$ cat config.mk
export PLATFORM = asap7
export DESIGN_NAME = mem_arbiter_flat
export DESIGN_NICKNAME = d
export VERILOG_FILES = /design/src/rtl/mem_arbiter_if.sv /design/src/rtl/mem_arbiter.sv /design/src/flat_wrapper.sv
export SDC_FILE = /design/constraint.sdc
export NUM_CORES = 1
export LEC_CHECK = 0
export BUFFER_PORTS_ARGS = -buffer_cell BUFx2_ASAP7_75t_R
export CAP_MARGIN = 20
export CORE_MARGIN = 1.2
export CORE_UTILIZATION = 51
export CORNER = BC
export DETAILED_ROUTE_END_ITERATION = 8
export HOLD_SLACK_MARGIN = 6.0
export PLACE_DENSITY = 0.82
export SYNTH_ARGS = -nofsm -noshare
export SYNTH_HDL_FRONTEND = slang
export SYNTH_SLANG_ARGS = --single-unit
$ cat constraint.sdc
# times in ps, capacitances in fF
create_clock -name clk -period 220 [get_ports clk]
set_input_delay 33 -clock clk [delete_from_list [all_inputs] [get_ports clk]]
set_output_delay 33 -clock clk [all_outputs]
set_load 3 [all_outputs]
$ cat src/rtl/mem_arbiter_if.sv
// Bus bundle for mem_arbiter: fetch port, load/store port and the shared memory port.
// The arbiter connects through the slave modport; the CPU/memory side uses master.
interface mem_arbiter_if;
  logic        if_req;
  logic [31:0] if_addr;
  logic [31:0] if_rdata;
  logic        if_valid;
  logic        if_stall;

  logic        ls_req;
  logic        ls_we;
  logic [31:0] ls_addr;
  logic [31:0] ls_wdata;
  logic [3:0]  ls_mask;
  logic [31:0] ls_rdata;
  logic        ls_valid;

  logic        mem_request;
  logic        mem_re_we;
  logic [3:0]  mem_mask;
  logic [31:0] mem_addr;
  logic [31:0] mem_wdata;
  logic [31:0] mem_rdata;
  logic        mem_ack;

  logic        err;

  modport slave (
    input  if_req, if_addr,
    output if_rdata, if_valid, if_stall,
    input  ls_req, ls_we, ls_addr, ls_wdata, ls_mask,
    output ls_rdata, ls_valid,
    output mem_request, mem_re_we, mem_mask, mem_addr, mem_wdata,
    input  mem_rdata, mem_ack,
    output err
  );

  modport master (
    output if_req, if_addr,
    input  if_rdata, if_valid, if_stall,
    output ls_req, ls_we, ls_addr, ls_wdata, ls_mask,
    input  ls_rdata, ls_valid,
    input  mem_request, mem_re_we, mem_mask, mem_addr, mem_wdata,
    output mem_rdata, mem_ack,
    input  err
  );
endinterface

$ cat src/rtl/mem_arbiter.sv
// Two-requester (fetch, load/store) arbiter onto a single-outstanding memory port,
// with alternating priority under contention and a bounded wait for mem_ack.
module mem_arbiter #(
  parameter int unsigned MAX_WAIT  = 15,
  parameter logic [31:0] NOP_INSTR = 32'h0000_0013
) (
  input  logic         clk,
  input  logic         rst,
  mem_arbiter_if.slave bus
);

  localparam int DATA_W = 32;

  localparam logic [1:0] ST_IDLE    = 2'd0;
  localparam logic [1:0] ST_IF_BUSY = 2'd1;
  localparam logic [1:0] ST_LS_BUSY = 2'd2;

  localparam logic GRANT_IF = 1'b0;
  localparam logic GRANT_LS = 1'b1;

  localparam logic [7:0] WAIT_LAST = 8'(MAX_WAIT - 1);

  logic [1:0]        state_q, state_d;
  logic [7:0]        wait_cnt_q, wait_cnt_d;
  logic              last_grant_q, last_grant_d;
  logic              err_q, err_d;

  logic              mem_re_we_q, mem_re_we_d;
  logic [3:0]        mem_mask_q, mem_mask_d;
  logic [DATA_W-1:0] mem_addr_q, mem_addr_d;
  logic [DATA_W-1:0] mem_wdata_q, mem_wdata_d;

  logic [DATA_W-1:0] if_rdata_q, if_rdata_d;
  logic              if_valid_q, if_valid_d;
  logic [DATA_W-1:0] ls_rdata_q, ls_rdata_d;
  logic              ls_valid_q, ls_valid_d;

  logic              grant_ls;
  logic              grant_if;
  logic              wait_expired;

  // LS wins when alone, or when both ask and fetch was served last.
  function automatic logic pick_ls(input logic if_req, input logic ls_req,
                                   input logic last_grant);
    return ls_req && (!if_req || (last_grant == GRANT_IF));
  endfunction

  always_comb begin
    grant_ls     = 1'b0;
    grant_if     = 1'b0;
    wait_expired = (wait_cnt_q == WAIT_LAST);

    state_d      = state_q;
    wait_cnt_d   = wait_cnt_q;
    last_grant_d = last_grant_q;
    err_d        = err_q;
    mem_re_we_d  = mem_re_we_q;
    mem_mask_d   = mem_mask_q;
    mem_addr_d   = mem_addr_q;
    mem_wdata_d  = mem_wdata_q;
    if_rdata_d   = if_rdata_q;
    if_valid_d   = 1'b0;
    ls_rdata_d   = ls_rdata_q;
    ls_valid_d   = 1'b0;

    case (state_q)
      ST_IDLE: begin
        // The requester still holds req during its valid cycle, so no grant then.
        if (!(if_valid_q || ls_valid_q)) begin
          grant_ls = pick_ls(bus.if_req, bus.ls_req, last_grant_q);
          grant_if = bus.if_req && !grant_ls;
        end
        if (grant_ls) begin
          state_d      = ST_LS_BUSY;
          wait_cnt_d   = 8'd0;
          last_grant_d = GRANT_LS;
          mem_re_we_d  = bus.ls_we;
          mem_mask_d   = bus.ls_mask;
          mem_addr_d   = bus.ls_addr;
          mem_wdata_d  = bus.ls_wdata;
        end else if (grant_if) begin
          state_d      = ST_IF_BUSY;
          wait_cnt_d   = 8'd0;
          last_grant_d = GRANT_IF;
          mem_re_we_d  = 1'b0;
          mem_mask_d   = 4'b1111;
          mem_addr_d   = bus.if_addr;
          mem_wdata_d  = '0;
        end
      end

      ST_IF_BUSY: begin
        if (bus.mem_ack) begin
          state_d    = ST_IDLE;
          wait_cnt_d = 8'd0;
          if_rdata_d = bus.mem_rdata;
          if_valid_d = 1'b1;
        end else if (wait_expired) begin
          state_d    = ST_IDLE;
          wait_cnt_d = 8'd0;
          if_rdata_d = NOP_INSTR;
          if_valid_d = 1'b1;
          err_d      = 1'b1;
        end else begin
          wait_cnt_d = wait_cnt_q + 8'd1;
        end
      end

      ST_LS_BUSY: begin
        if (bus.mem_ack) begin
          state_d    = ST_IDLE;
          wait_cnt_d = 8'd0;
          ls_valid_d = 1'b1;
          if (!mem_re_we_q) begin
            ls_rdata_d = bus.mem_rdata;
          end
        end else if (wait_expired) begin
          state_d    = ST_IDLE;
          wait_cnt_d = 8'd0;
          ls_rdata_d = '0;
          ls_valid_d = 1'b1;
          err_d      = 1'b1;
        end else begin
          wait_cnt_d = wait_cnt_q + 8'd1;
        end
      end

      default: begin
        state_d    = ST_IDLE;
        wait_cnt_d = 8'd0;
      end
    endcase
  end

  always_ff @(posedge clk or negedge rst) begin
    if (!rst) begin
      state_q      <= ST_IDLE;
      wait_cnt_q   <= 8'd0;
      last_grant_q <= GRANT_IF;
      err_q        <= 1'b0;
      mem_re_we_q  <= 1'b0;
      mem_mask_q   <= 4'b0000;
      mem_addr_q   <= '0;
      mem_wdata_q  <= '0;
      if_rdata_q   <= '0;
      if_valid_q   <= 1'b0;
      ls_rdata_q   <= '0;
      ls_valid_q   <= 1'b0;
    end else begin
      state_q      <= state_d;
      wait_cnt_q   <= wait_cnt_d;
      last_grant_q <= last_grant_d;
      err_q        <= err_d;
      mem_re_we_q  <= mem_re_we_d;
      mem_mask_q   <= mem_mask_d;
      mem_addr_q   <= mem_addr_d;
      mem_wdata_q  <= mem_wdata_d;
      if_rdata_q   <= if_rdata_d;
      if_valid_q   <= if_valid_d;
      ls_rdata_q   <= ls_rdata_d;
      ls_valid_q   <= ls_valid_d;
    end
  end

  // mem_request decodes the state flop so it falls with an asynchronous reset.
  assign bus.mem_request = (state_q == ST_IF_BUSY) || (state_q == ST_LS_BUSY);
  assign bus.mem_re_we   = mem_re_we_q;
  assign bus.mem_mask    = mem_mask_q;
  assign bus.mem_addr    = mem_addr_q;
  assign bus.mem_wdata   = mem_wdata_q;
  assign bus.if_rdata    = if_rdata_q;
  assign bus.if_valid    = if_valid_q;
  assign bus.if_stall    = bus.if_req && !if_valid_q;
  assign bus.ls_rdata    = ls_rdata_q;
  assign bus.ls_valid    = ls_valid_q;
  assign bus.err         = err_q;

endmodule

$ cat src/flat_wrapper.sv
// flat-port wrapper written by rule: the top's interface ports become plain ports
module mem_arbiter_flat 
#(
  parameter int unsigned MAX_WAIT  = 15,
  parameter logic [31:0] NOP_INSTR = 32'h0000_0013
)
  (clk, rst, bus_if_req, bus_if_addr, bus_if_rdata, bus_if_valid, bus_if_stall, bus_ls_req, bus_ls_we, bus_ls_addr, bus_ls_wdata, bus_ls_mask, bus_ls_rdata, bus_ls_valid, bus_mem_request, bus_mem_re_we, bus_mem_mask, bus_mem_addr, bus_mem_wdata, bus_mem_rdata, bus_mem_ack, bus_err);
  mem_arbiter_if bus_i ();
  input  logic clk;
  input  logic rst;
  input wire logic [$bits(bus_i.if_req)-1:0] bus_if_req;
  input wire logic [$bits(bus_i.if_addr)-1:0] bus_if_addr;
  output wire logic [$bits(bus_i.if_rdata)-1:0] bus_if_rdata;
  output wire logic [$bits(bus_i.if_valid)-1:0] bus_if_valid;
  output wire logic [$bits(bus_i.if_stall)-1:0] bus_if_stall;
  input wire logic [$bits(bus_i.ls_req)-1:0] bus_ls_req;
  input wire logic [$bits(bus_i.ls_we)-1:0] bus_ls_we;
  input wire logic [$bits(bus_i.ls_addr)-1:0] bus_ls_addr;
  input wire logic [$bits(bus_i.ls_wdata)-1:0] bus_ls_wdata;
  input wire logic [$bits(bus_i.ls_mask)-1:0] bus_ls_mask;
  output wire logic [$bits(bus_i.ls_rdata)-1:0] bus_ls_rdata;
  output wire logic [$bits(bus_i.ls_valid)-1:0] bus_ls_valid;
  output wire logic [$bits(bus_i.mem_request)-1:0] bus_mem_request;
  output wire logic [$bits(bus_i.mem_re_we)-1:0] bus_mem_re_we;
  output wire logic [$bits(bus_i.mem_mask)-1:0] bus_mem_mask;
  output wire logic [$bits(bus_i.mem_addr)-1:0] bus_mem_addr;
  output wire logic [$bits(bus_i.mem_wdata)-1:0] bus_mem_wdata;
  input wire logic [$bits(bus_i.mem_rdata)-1:0] bus_mem_rdata;
  input wire logic [$bits(bus_i.mem_ack)-1:0] bus_mem_ack;
  output wire logic [$bits(bus_i.err)-1:0] bus_err;
  assign bus_i.if_req = bus_if_req;
  assign bus_i.if_addr = bus_if_addr;
  assign bus_if_rdata = bus_i.if_rdata;
  assign bus_if_valid = bus_i.if_valid;
  assign bus_if_stall = bus_i.if_stall;
  assign bus_i.ls_req = bus_ls_req;
  assign bus_i.ls_we = bus_ls_we;
  assign bus_i.ls_addr = bus_ls_addr;
  assign bus_i.ls_wdata = bus_ls_wdata;
  assign bus_i.ls_mask = bus_ls_mask;
  assign bus_ls_rdata = bus_i.ls_rdata;
  assign bus_ls_valid = bus_i.ls_valid;
  assign bus_mem_request = bus_i.mem_request;
  assign bus_mem_re_we = bus_i.mem_re_we;
  assign bus_mem_mask = bus_i.mem_mask;
  assign bus_mem_addr = bus_i.mem_addr;
  assign bus_mem_wdata = bus_i.mem_wdata;
  assign bus_i.mem_rdata = bus_mem_rdata;
  assign bus_i.mem_ack = bus_mem_ack;
  assign bus_err = bus_i.err;
  mem_arbiter #(.MAX_WAIT(MAX_WAIT), .NOP_INSTR(NOP_INSTR)) u_core (.clk(clk), .rst(rst), .bus(bus_i));
endmodule
== After elaboration in Yosys (flattened, before gate mapping) ==
Index checks and enable logic that the tools add are counted.
Operators by class
  reduce and logical (&&, ||, !) cells: 18
  $mul: 0
  shift-type cells: 0
  muxes and demuxes: 32
  add/sub/neg operators: 1
  bitwise gates (word level): 2
  $lt $le $gt $ge: 0
  div/mod/pow operators: 0
  eq/ne operators: 6
Operators by type and width (count)
  $mux 32: 9
  $mux 8: 4
  $pmux 8 s2: 1
  $mux 1: 11
  $add 8x1->8 const B: 1
  $eq 8x4->1 const B: 1
  $mux 2: 4
  $mux 4: 2
  $ne 3x1->1 const B: 2
  $reduce_and 2->1: 3
  $reduce_and 3->1: 2
  $pmux 2 s2: 1
  $reduce_bool 2->1: 2
  $logic_and 1x1->1: 3
  $logic_not 1->1: 3
  $logic_or 1x1->1: 3
  $eq 2x1->1 const B: 1
  $eq 2x2->1 const B: 1
  $logic_not 2->1: 1
  $ne 2x2->1 const B: 1
  $not 1->1: 2
  $reduce_or 2->1: 1
Storage, ports and cells
  memories kept: 0
  bits in registers: 147
  input bits: 138
  output and inout port bits: 138
  memory bits (read-only): 0
  bits in writable memories: 0
  logic and storage cells: 71
  latch bits: 0

== Logic depth before layout (Yosys ltp) ==
Gate-level depths: netlist of the first run.
  depth in word-level cells: 10
  mapped depth: 6
  gate-level depth less buffers: 4

== Worst setup path after synthesis of the first run ==
Ideal clock, no wire load.
  path kind: register to register
  start point: register u_core.if_valid_q (netlist: u_core.bus.if_valid)
  end point: register u_core.wait_cnt_q[6]
  path buffers: 2
  arrival time: 162.2 ps
  data required time: 205.1 ps
  setup time: 14.9 ps
  slack: 42.9 ps
  period minus slack after synthesis: 177.1 ps
  stages on the path, launching flop included: 7
  path through: DFFASRHQNx1 -> OA211x2 -> BUFx4f -> OA211x2 -> BUFx3 -> NAND2x1 -> AND3x1
Between the ends
  longest elaborated chain between the ends: 5
  elaborated cells on any way between the ends: 8
  those cells by class: 1 x eq/ne; 6 x mux; 1 x reduce/logical
RTL lines
  from (decl): RTL line mem_arbiter.sv:34  | logic if_valid_q, if_valid_d;
  from (signal assigned): RTL line mem_arbiter.sv:159  | if_valid_q <= if_valid_d;
  $logic_or 1x1->1 (*): RTL line mem_arbiter.sv:69  | if (!(if_valid_q || ls_valid_q)) begin
  $mux 1: RTL line mem_arbiter.sv:69
  $mux 1: RTL line mem_arbiter.sv:66  | case (state_q)
  $mux 8: RTL line mem_arbiter.sv:73  | if (grant_ls) begin
  $pmux 8 s2: RTL line mem_arbiter.sv:66
  to (signal assigned): RTL line mem_arbiter.sv:151  | wait_cnt_q <= wait_cnt_d;
  to (decl): RTL line mem_arbiter.sv:24  | logic [7:0] wait_cnt_q, wait_cnt_d;
Every way passes the cells marked *; elsewhere a longest branch is shown, timed or not. The select of a mux whose other input is x is not followed.
A chain may end at the register's enable or synchronous reset.

== Final worst setup path of the first run ==
  start point: register u_core.state_q[1]
  end point: output bus_mem_request
Between the ends
  longest elaborated chain between the ends: 2
  elaborated cells on any way between the ends: 3
  those cells by class: 2 x eq/ne; 1 x reduce/logical
RTL lines
  from (decl): RTL line mem_arbiter.sv:23  | logic [1:0] state_q, state_d;
  from (signal assigned): RTL line mem_arbiter.sv:150  | state_q <= state_d;
  $eq 2x1->1 or $eq 2x2->1 (tied branches): RTL line mem_arbiter.sv:166  | assign bus.mem_request = (state_q == ST_IF_BUSY) || (state_q == ST_LS_BUSY);
  $logic_or 1x1->1 (*): RTL line mem_arbiter.sv:166
  to (decl): RTL line flat_wrapper.sv:23  | output wire logic [$bits(bus_i.mem_request)-1:0] bus_mem_request;
Every way passes the cells marked *; elsewhere a longest branch is shown, timed or not.

==> results of run 1 <==
through the flow:
| step | cell area [um2] | cells | util [%] | setup WS [ps] | hold slack, ps |
|---|---|---|---|---|---|
| after floorplan | 104 | 781 | - | 42.9 | 16.1 |
| after global placement | 126 | 1130 | 67.5 | 35.0 | 38.3 |
| after detailed placement | 126 | 1130 | 67.5 | 33.2 | 38.6 |
| after CTS | 146 | 1366 | 78.3 | 13.7 | 6.12 |
| after global routing | 146 | 1366 | 78.3 | 8.67 | 6.63 |
| final | 146 | 1366 | 78.3 | 15.4 | 8.38 |
path summary, 6_finish.rpt:
path	start	to	slack, ps	cells past startpoint
max reg2reg	u_core.bus.if_valid$_DFF_PN0_	u_core.bus.mem_wdata[6]$_DFFE_PN0P_	18	5
min reg2reg	u_core.bus.mem_mask[2]$_DFFE_PN0P_	u_core.bus.mem_mask[2]$_DFFE_PN0P_	39	1
max	u_core.state_q[1]$_DFFE_PN0P_	bus_mem_request	15	2
min	bus_mem_rdata[19]	u_core.bus.ls_rdata[19]$_DFFE_PN0P_	8	4
max in group asynchronous	rst	u_core.wait_cnt_q[7]$_DFFE_PN0P_	155	4
min in group asynchronous	rst	u_core.bus.ls_rdata[3]$_DFFE_PN0P_	10	4
final cells by class:
class	count	share of cell area, %
Timing Repair Buffer	504	25.8
Clock inverter	13	1.12
Sequential cell	147	38.3
Clock buffer	18	2.43
Tie cell	147	4.42
Multi-Input combinational cell	285	21.4
Inverter	152	4.57
Tap cell	100	2.00
cell usage in the layout, fill, tap and decap left out, types with 2 or more instances in the layout:
master,n
AND2x2,8
AND3x1,6
AO21x1,69
AO22x1,33
AO32x1,62
AOI22x1,7
BUFx10,16
BUFx2,479
BUFx3,16
BUFx6f,9
CKINVDCx5p33,2
DFFASRHQNx1,147
INVx1,152
INVx3,2
INVx4,5
INVx5,4
NAND2x1,3
NAND2x2,2
NOR2x1,6
OA211x2,37
OA21x2,33
OAI21x1,7
OR2x2,2
TIEHIx1,147
power by group:
part	total [W]	internal [W]	switching, W
Sequential	0.00175	0.00158	0.000166
Clock	0.000926	0.000488	0.000437
Combinational	0.00279	0.00128	0.00151
logic make-up (layout without fill, tap and decap cells):
group / after synthesis / after routing
simple gates: 33 / 33
buf+inv: 202 / 687
other cells: 1 / 147
flops: 147 / 147
xor+xnor: 2 / 2
compound gates: 250 / 250
worst max-delay path: stages, from the launching register on:
cell and delay (ps):
DFFASRHQNx1 57, XOR2x2 34, BUFx2 18
metal layers:
metal  wire (um)  vias up  share of wire, %
M4           533      148                18
M2           845     4728                29
M1             -     3268                 -
M3          1390     1047                48
M6             2        0             0.069
M5           148        2               5.1
M7             0        -                 0
registers in the layout, indices dropped and copies added, names as in the netlist:
| name | flops |
|---|---|
| u_core.bus.if_rdata | 32 |
| u_core.bus.ls_rdata | 32 |
| u_core.bus.mem_addr | 32 |
| u_core.bus.mem_wdata | 32 |
| u_core.wait_cnt_q | 8 |
| u_core.bus.mem_mask | 4 |
| u_core.state_q | 2 |
| u_core.bus.err | 1 |
| u_core.bus.if_valid | 1 |
| u_core.bus.ls_valid | 1 |
| u_core.bus.mem_re_we | 1 |
| u_core.last_grant_q | 1 |
repair_timing:
item,in CTS,in global routing
hold endpoints to repair,168,0
gates resized for setup,0,0
hold buffers,205,0
==> impl_metrics.env, run 1 <==
export IMPL_fin_crit_sh_pct=93.0
export IMPL_setup_tns_ps=0
export IMPL_required_ps=187
export IMPL_grtUsagem3_pct=26.7
export IMPL_synth_xor_area_share_pct=0.344
export IMPL_netlist_top_cells_count="INVx1 (152), DFFASRHQNx1 (147), AO21x1 (69)"
export IMPL_gp_congestion=0.565
export IMPL_start_kind="flop"
export IMPL_min_path_type="input pin to flop"
export IMPL_antennaDiodeCount=0
export IMPL_synthCells=635
export IMPL_cts_buffers=17
export IMPL_use_m2_pct=28.2
export IMPL_synthArstFlopShare_pct=100
export IMPL_crit_fanout=6
export IMPL_final_seq_area_um2=55.7
export IMPL_cp_end_kind="output port"
export IMPL_core_area_um2=186
export IMPL_grt_overflow_total=0
export IMPL_cts_sinks=147
export IMPL_place_hpwl_mm=1.85
export IMPL_die_h_um=16.2
export IMPL_clk_latency_ps=62
export IMPL_die_area_um2=263
export IMPL_synth_fa_ha_area_share_pct=0
export IMPL_detail_route_antenna_nets=0
export IMPL_die_w_um=16.2
export IMPL_cts_root_buf="BUFx4"
export IMPL_cts_max_path_buffers=2
export IMPL_drt_iter0_drc=192
export IMPL_area_delta_synth_final_pct=49.3
export IMPL_power_density_mw_per_mm2=37500
export IMPL_rows=50
export IMPL_slew_headroom_pct=63.8
export IMPL_dr_pass1_iters=4
export IMPL_avgViaCountPerCell=6.73
export IMPL_synth_compound_area_share_pct=28.0
export IMPL_multiInputGateArea_um2=31.1
export IMPL_yosys_area_share_simple_pct=3.51
export IMPL_synthDistinctLibCells=30
export IMPL_routed_wl_mm=2.92
export IMPL_fmaxAchievable_mhz=4890
export IMPL_total_power_w=0.00547
export IMPL_grt_setup_unrepaired="false"
export IMPL_period_minus_slack_ps=205
export IMPL_critical_path_class="flop to output port"
export IMPL_fillCellCount=770
export IMPL_synth_area_um2=97.6
export IMPL_p_leak_nw=64.4
export IMPL_ys_ff_latch=147
export IMPL_cp_data_arrival_time_ps=172
export IMPL_ys_warnings_count=1
export IMPL_drive_gt1_share_pct=49.1
export IMPL_yosys_top_cells_area="DFFASRHQNx1 (57%), AO32x1 (7.4%), INVx1 (6.8%), AO21x1 (6.2%), AO22x1 (4.4%)"
export IMPL_drc=0
export IMPL_grt_max_degree=35
export IMPL_seq_area_frac_synth_pct=57.1
export IMPL_wl_per_cell_um=2.14
export IMPL_use_m4_pct=7.16
export IMPL_h_tree_depth=4
export IMPL_vias=9193
export IMPL_hold_viol_final=0
export IMPL_post_cts_setup_buffers=0
export IMPL_tightest_slew_ps=116
export IMPL_drv_slew=0
export IMPL_drv_cap=0
export IMPL_start_util_pct=52.5
export IMPL_finalSetupViolCount=0
export IMPL_clock_skew_final_ps=3.65
export IMPL_first_global_vias=8700
export IMPL_clk_pin_slew_ps=15
export IMPL_synth_comb_area_leader="compound AO/OA/AOI/OAI gates"
export IMPL_ir_drop_v=0.0117
export IMPL_grt_pass1_wl_mm=4.56
export IMPL_grtUsageTotal_pct=13.5
export IMPL_synth_top_cell_area_share_pct=57.1
export IMPL_final_nets=1392
export IMPL_synth_ff_type="DFFASRHQNx1"
export IMPL_status="finished, final reports clean"
export IMPL_grt_busiest_layer="M2"
export IMPL_synth_top_cell_by_area="DFFASRHQNx1"
export IMPL_io_buffers=275
export IMPL_cts_tree="done"
export IMPL_syn_avg_cell_area_um2=0.154
export IMPL_io_pin_count=276
export IMPL_synthMostInstantiatedCell="INVx1"
No activity file was read; power rests on OpenSTA's default activity.
==> run 2, diff against run 1 <==
--- a/config.mk
+++ b/config.mk
@@ -7,6 +7,7 @@
 export LEC_CHECK = 0
 export BUFFER_PORTS_ARGS = -buffer_cell BUFx2_ASAP7_75t_R
 export CAP_MARGIN = 20
+export CORE_ASPECT_RATIO = 0.9
 export CORE_MARGIN = 1.2
 export CORE_UTILIZATION = 51
 export CORNER = BC
==> impl_metrics.env, run 2 (same netlist as run 1, synthesis figures left out) <==
export IMPL_layout_commonest_cell="BUFx2"
export IMPL_cp_slowest_cell="DFFASRHQNx1"
export IMPL_critical_path_class="flop to flop"
export IMPL_crit_fanout=51
export IMPL_slew_headroom_pct=48.3
export IMPL_drv_cap=0
export IMPL_grtUsageTotal_pct=12.7
export IMPL_clk_latency_ps=63
export IMPL_tightest_slew_ps=166
export IMPL_grt_max_degree=91
export IMPL_io_pin_count=276
export IMPL_place_area_um2=125
export IMPL_antennaDiodeCount=0
export IMPL_cp_slowest_stage_delay_ps=49
export IMPL_grt_pass1_wl_mm=4.30
export IMPL_start_util_pct=51.8
export IMPL_hold_buffers=198
export IMPL_setup_tns_ps=0
export IMPL_gp_congestion=0.576
export IMPL_core_area_um2=188
export IMPL_drv_slew=0
export IMPL_hold_end="u_core.bus.mem_mask[3]$_DFFE_PN0P_"
export IMPL_total_power_w=0.00553
export IMPL_worstReg2RegEnd="u_core.bus.mem_wdata[28]$_DFFE_PN0P_"
export IMPL_area_delta_synth_final_pct=49.0
export IMPL_fin_crit_sh_pct=97.2
export IMPL_p_leak_nw=64.6
export IMPL_hp_start="bus_ls_mask[3]"
export IMPL_io_buffers=275
export IMPL_status="finished, final reports clean"
export IMPL_cts_max_path_buffers=2
export IMPL_worstRegToRegCells=5
export IMPL_reg2reg_slack_ps=6
export IMPL_required_ps=267
export IMPL_cts_resized=0
export IMPL_rows=48
export IMPL_ir_drop_v=0.0137
export IMPL_dp_slack_ps=30.2
export IMPL_drc=0
export IMPL_dp_cells=1120
export IMPL_final_nets=1391
export IMPL_clk_pin_slew_ps=11
export IMPL_fillCellCount=804
export IMPL_hold_viol_final=0
export IMPL_critical_path_buf_inv_count=2
export IMPL_min_path_type="input pin to flop"
export IMPL_fmaxAchievable_mhz=4680
export IMPL_first_global_vias=8504
export IMPL_vias=9152
export IMPL_start_kind="flop"
export IMPL_cts_sinks=147
export IMPL_place_hpwl_mm=1.82
export IMPL_grt_overflow_total=0
export IMPL_layout_common_cells="BUFx2 (486), INVx1 (152), DFFASRHQNx1 (147), TIEHIx1 (147), AO21x1 (69)"
export IMPL_grt_setup_unrepaired="false"
export IMPL_routed_wl_mm=2.83
export IMPL_clock_skew_final_ps=5.30
export IMPL_r2r_start="u_core.bus.if_valid$_DFF_PN0_"
export IMPL_worst_slack_ps=6.18
export IMPL_detail_route_antenna_nets=0
export IMPL_h_tree_depth=4
export IMPL_dr_pass1_iters=6
export IMPL_path_cells="OA211x2, NAND2x2, BUFx6f, AO22x1, BUFx2"
export IMPL_cp_end_kind="flop"
export IMPL_hold_path_depth=5
export IMPL_wl_per_cell_um=2.08
export IMPL_die_h_um=15.5
export IMPL_path_delay_family="compound AO/OA/AOI/OAI gates"
export IMPL_drive_gt1_share_pct=49.0
export IMPL_die_w_um=17.0
export IMPL_die_area_um2=264
export IMPL_cts_root_buf="BUFx4"
export IMPL_stdcell_area_um2=145
export IMPL_avgViaCountPerCell=6.72
export IMPL_post_cts_setup_buffers=0
export IMPL_drt_iter0_drc=299
export IMPL_cts_buffers=17
export IMPL_period_minus_slack_ps=214
export IMPL_finalSetupViolCount=0
export IMPL_final_cells=1361
export IMPL_cts_tree="done"
export IMPL_power_density_mw_per_mm2=38000
export IMPL_cp_data_arrival_time_ps=260
## run 2: changes by cell type in the layout (fill, tap and decap cells not counted)
cell and change:
BUFx8 +1, BUFx12 +5, CKINVDCx5p33 -2, INVx5 -3
BUFx3 -2, BUFx6f -4, BUFx2 +7, INVx4 -3
## run 2: worst max-delay path by stage
stage                                        from                                    to  slack (ps)  cells past startpoint
CTS                 u_core.state_q[1]$_DFFE_PN0P_                       bus_mem_request          14                      2
finish              u_core.bus.if_valid$_DFF_PN0_  u_core.bus.mem_wdata[28]$_DFFE_PN0P_           6                      5
global route        u_core.bus.if_valid$_DFF_PN0_  u_core.bus.mem_wdata[29]$_DFFE_PN0P_           1                      5
floorplan           u_core.bus.if_valid$_DFF_PN0_      u_core.wait_cnt_q[6]$_DFFE_PN0P_          43                      6
global placement    u_core.bus.if_valid$_DFF_PN0_   u_core.bus.mem_addr[14]$_DFFE_PN0P_          34                      4
detailed placement  u_core.bus.if_valid$_DFF_PN0_   u_core.bus.mem_addr[26]$_DFFE_PN0P_          30                      4
## run 2: worst register-to-register path: cells and delay by family, from the launching register on
family,cells,stage delay (ps)
flops,1,49
compound gates,2,95
simple gates,1,19
buf+inv,2,34
## run 2: routing by layer
| metal | routed length (um) | global-route usage [%] | vias to the layer above |
|---|---|---|---|
| M6 | 0 | 0 | 0 |
| M3 | 1420 | 26.2 | 976 |
| M7 | 0 | 0 | - |
| M4 | 465 | 4.50 | 185 |
| M2 | 774 | 26.5 | 4724 |
| M5 | 165 | 5.08 | 0 |
| M1 | - | - | 3267 |
## run 2: per-stage QoR
step | utilization, % | hold slack (ps)
after floorplan | - | 16.1
after global placement | 66.2 | 28.2
after detailed placement | 66.2 | 27.7
after CTS | 76.8 | 6.02
after global routing | 77.2 | 6.13
final | 77.2 | 7.42
## run 2: where the power goes
part	total (W)	internal [W]	switching [W]
logic	0.00274	0.00124	0.00150
registers	0.00174	0.00158	0.000161
clock network	0.00105	0.000646	0.000399
total	0.00553	0.00347	0.00206
## run 2: final cells by class
class	instances	area, um2	area share, %
Clock buffer	26	5.03	3.46
Clock inverter	5	0.423	0.291
Inverter	152	6.65	4.57
Multi-Input combinational cell	285	31.1	21.4
Sequential cell	147	55.7	38.3
Tap cell	96	2.80	1.93
Tie cell	147	6.43	4.42
Timing Repair Buffer	503	37.2	25.6
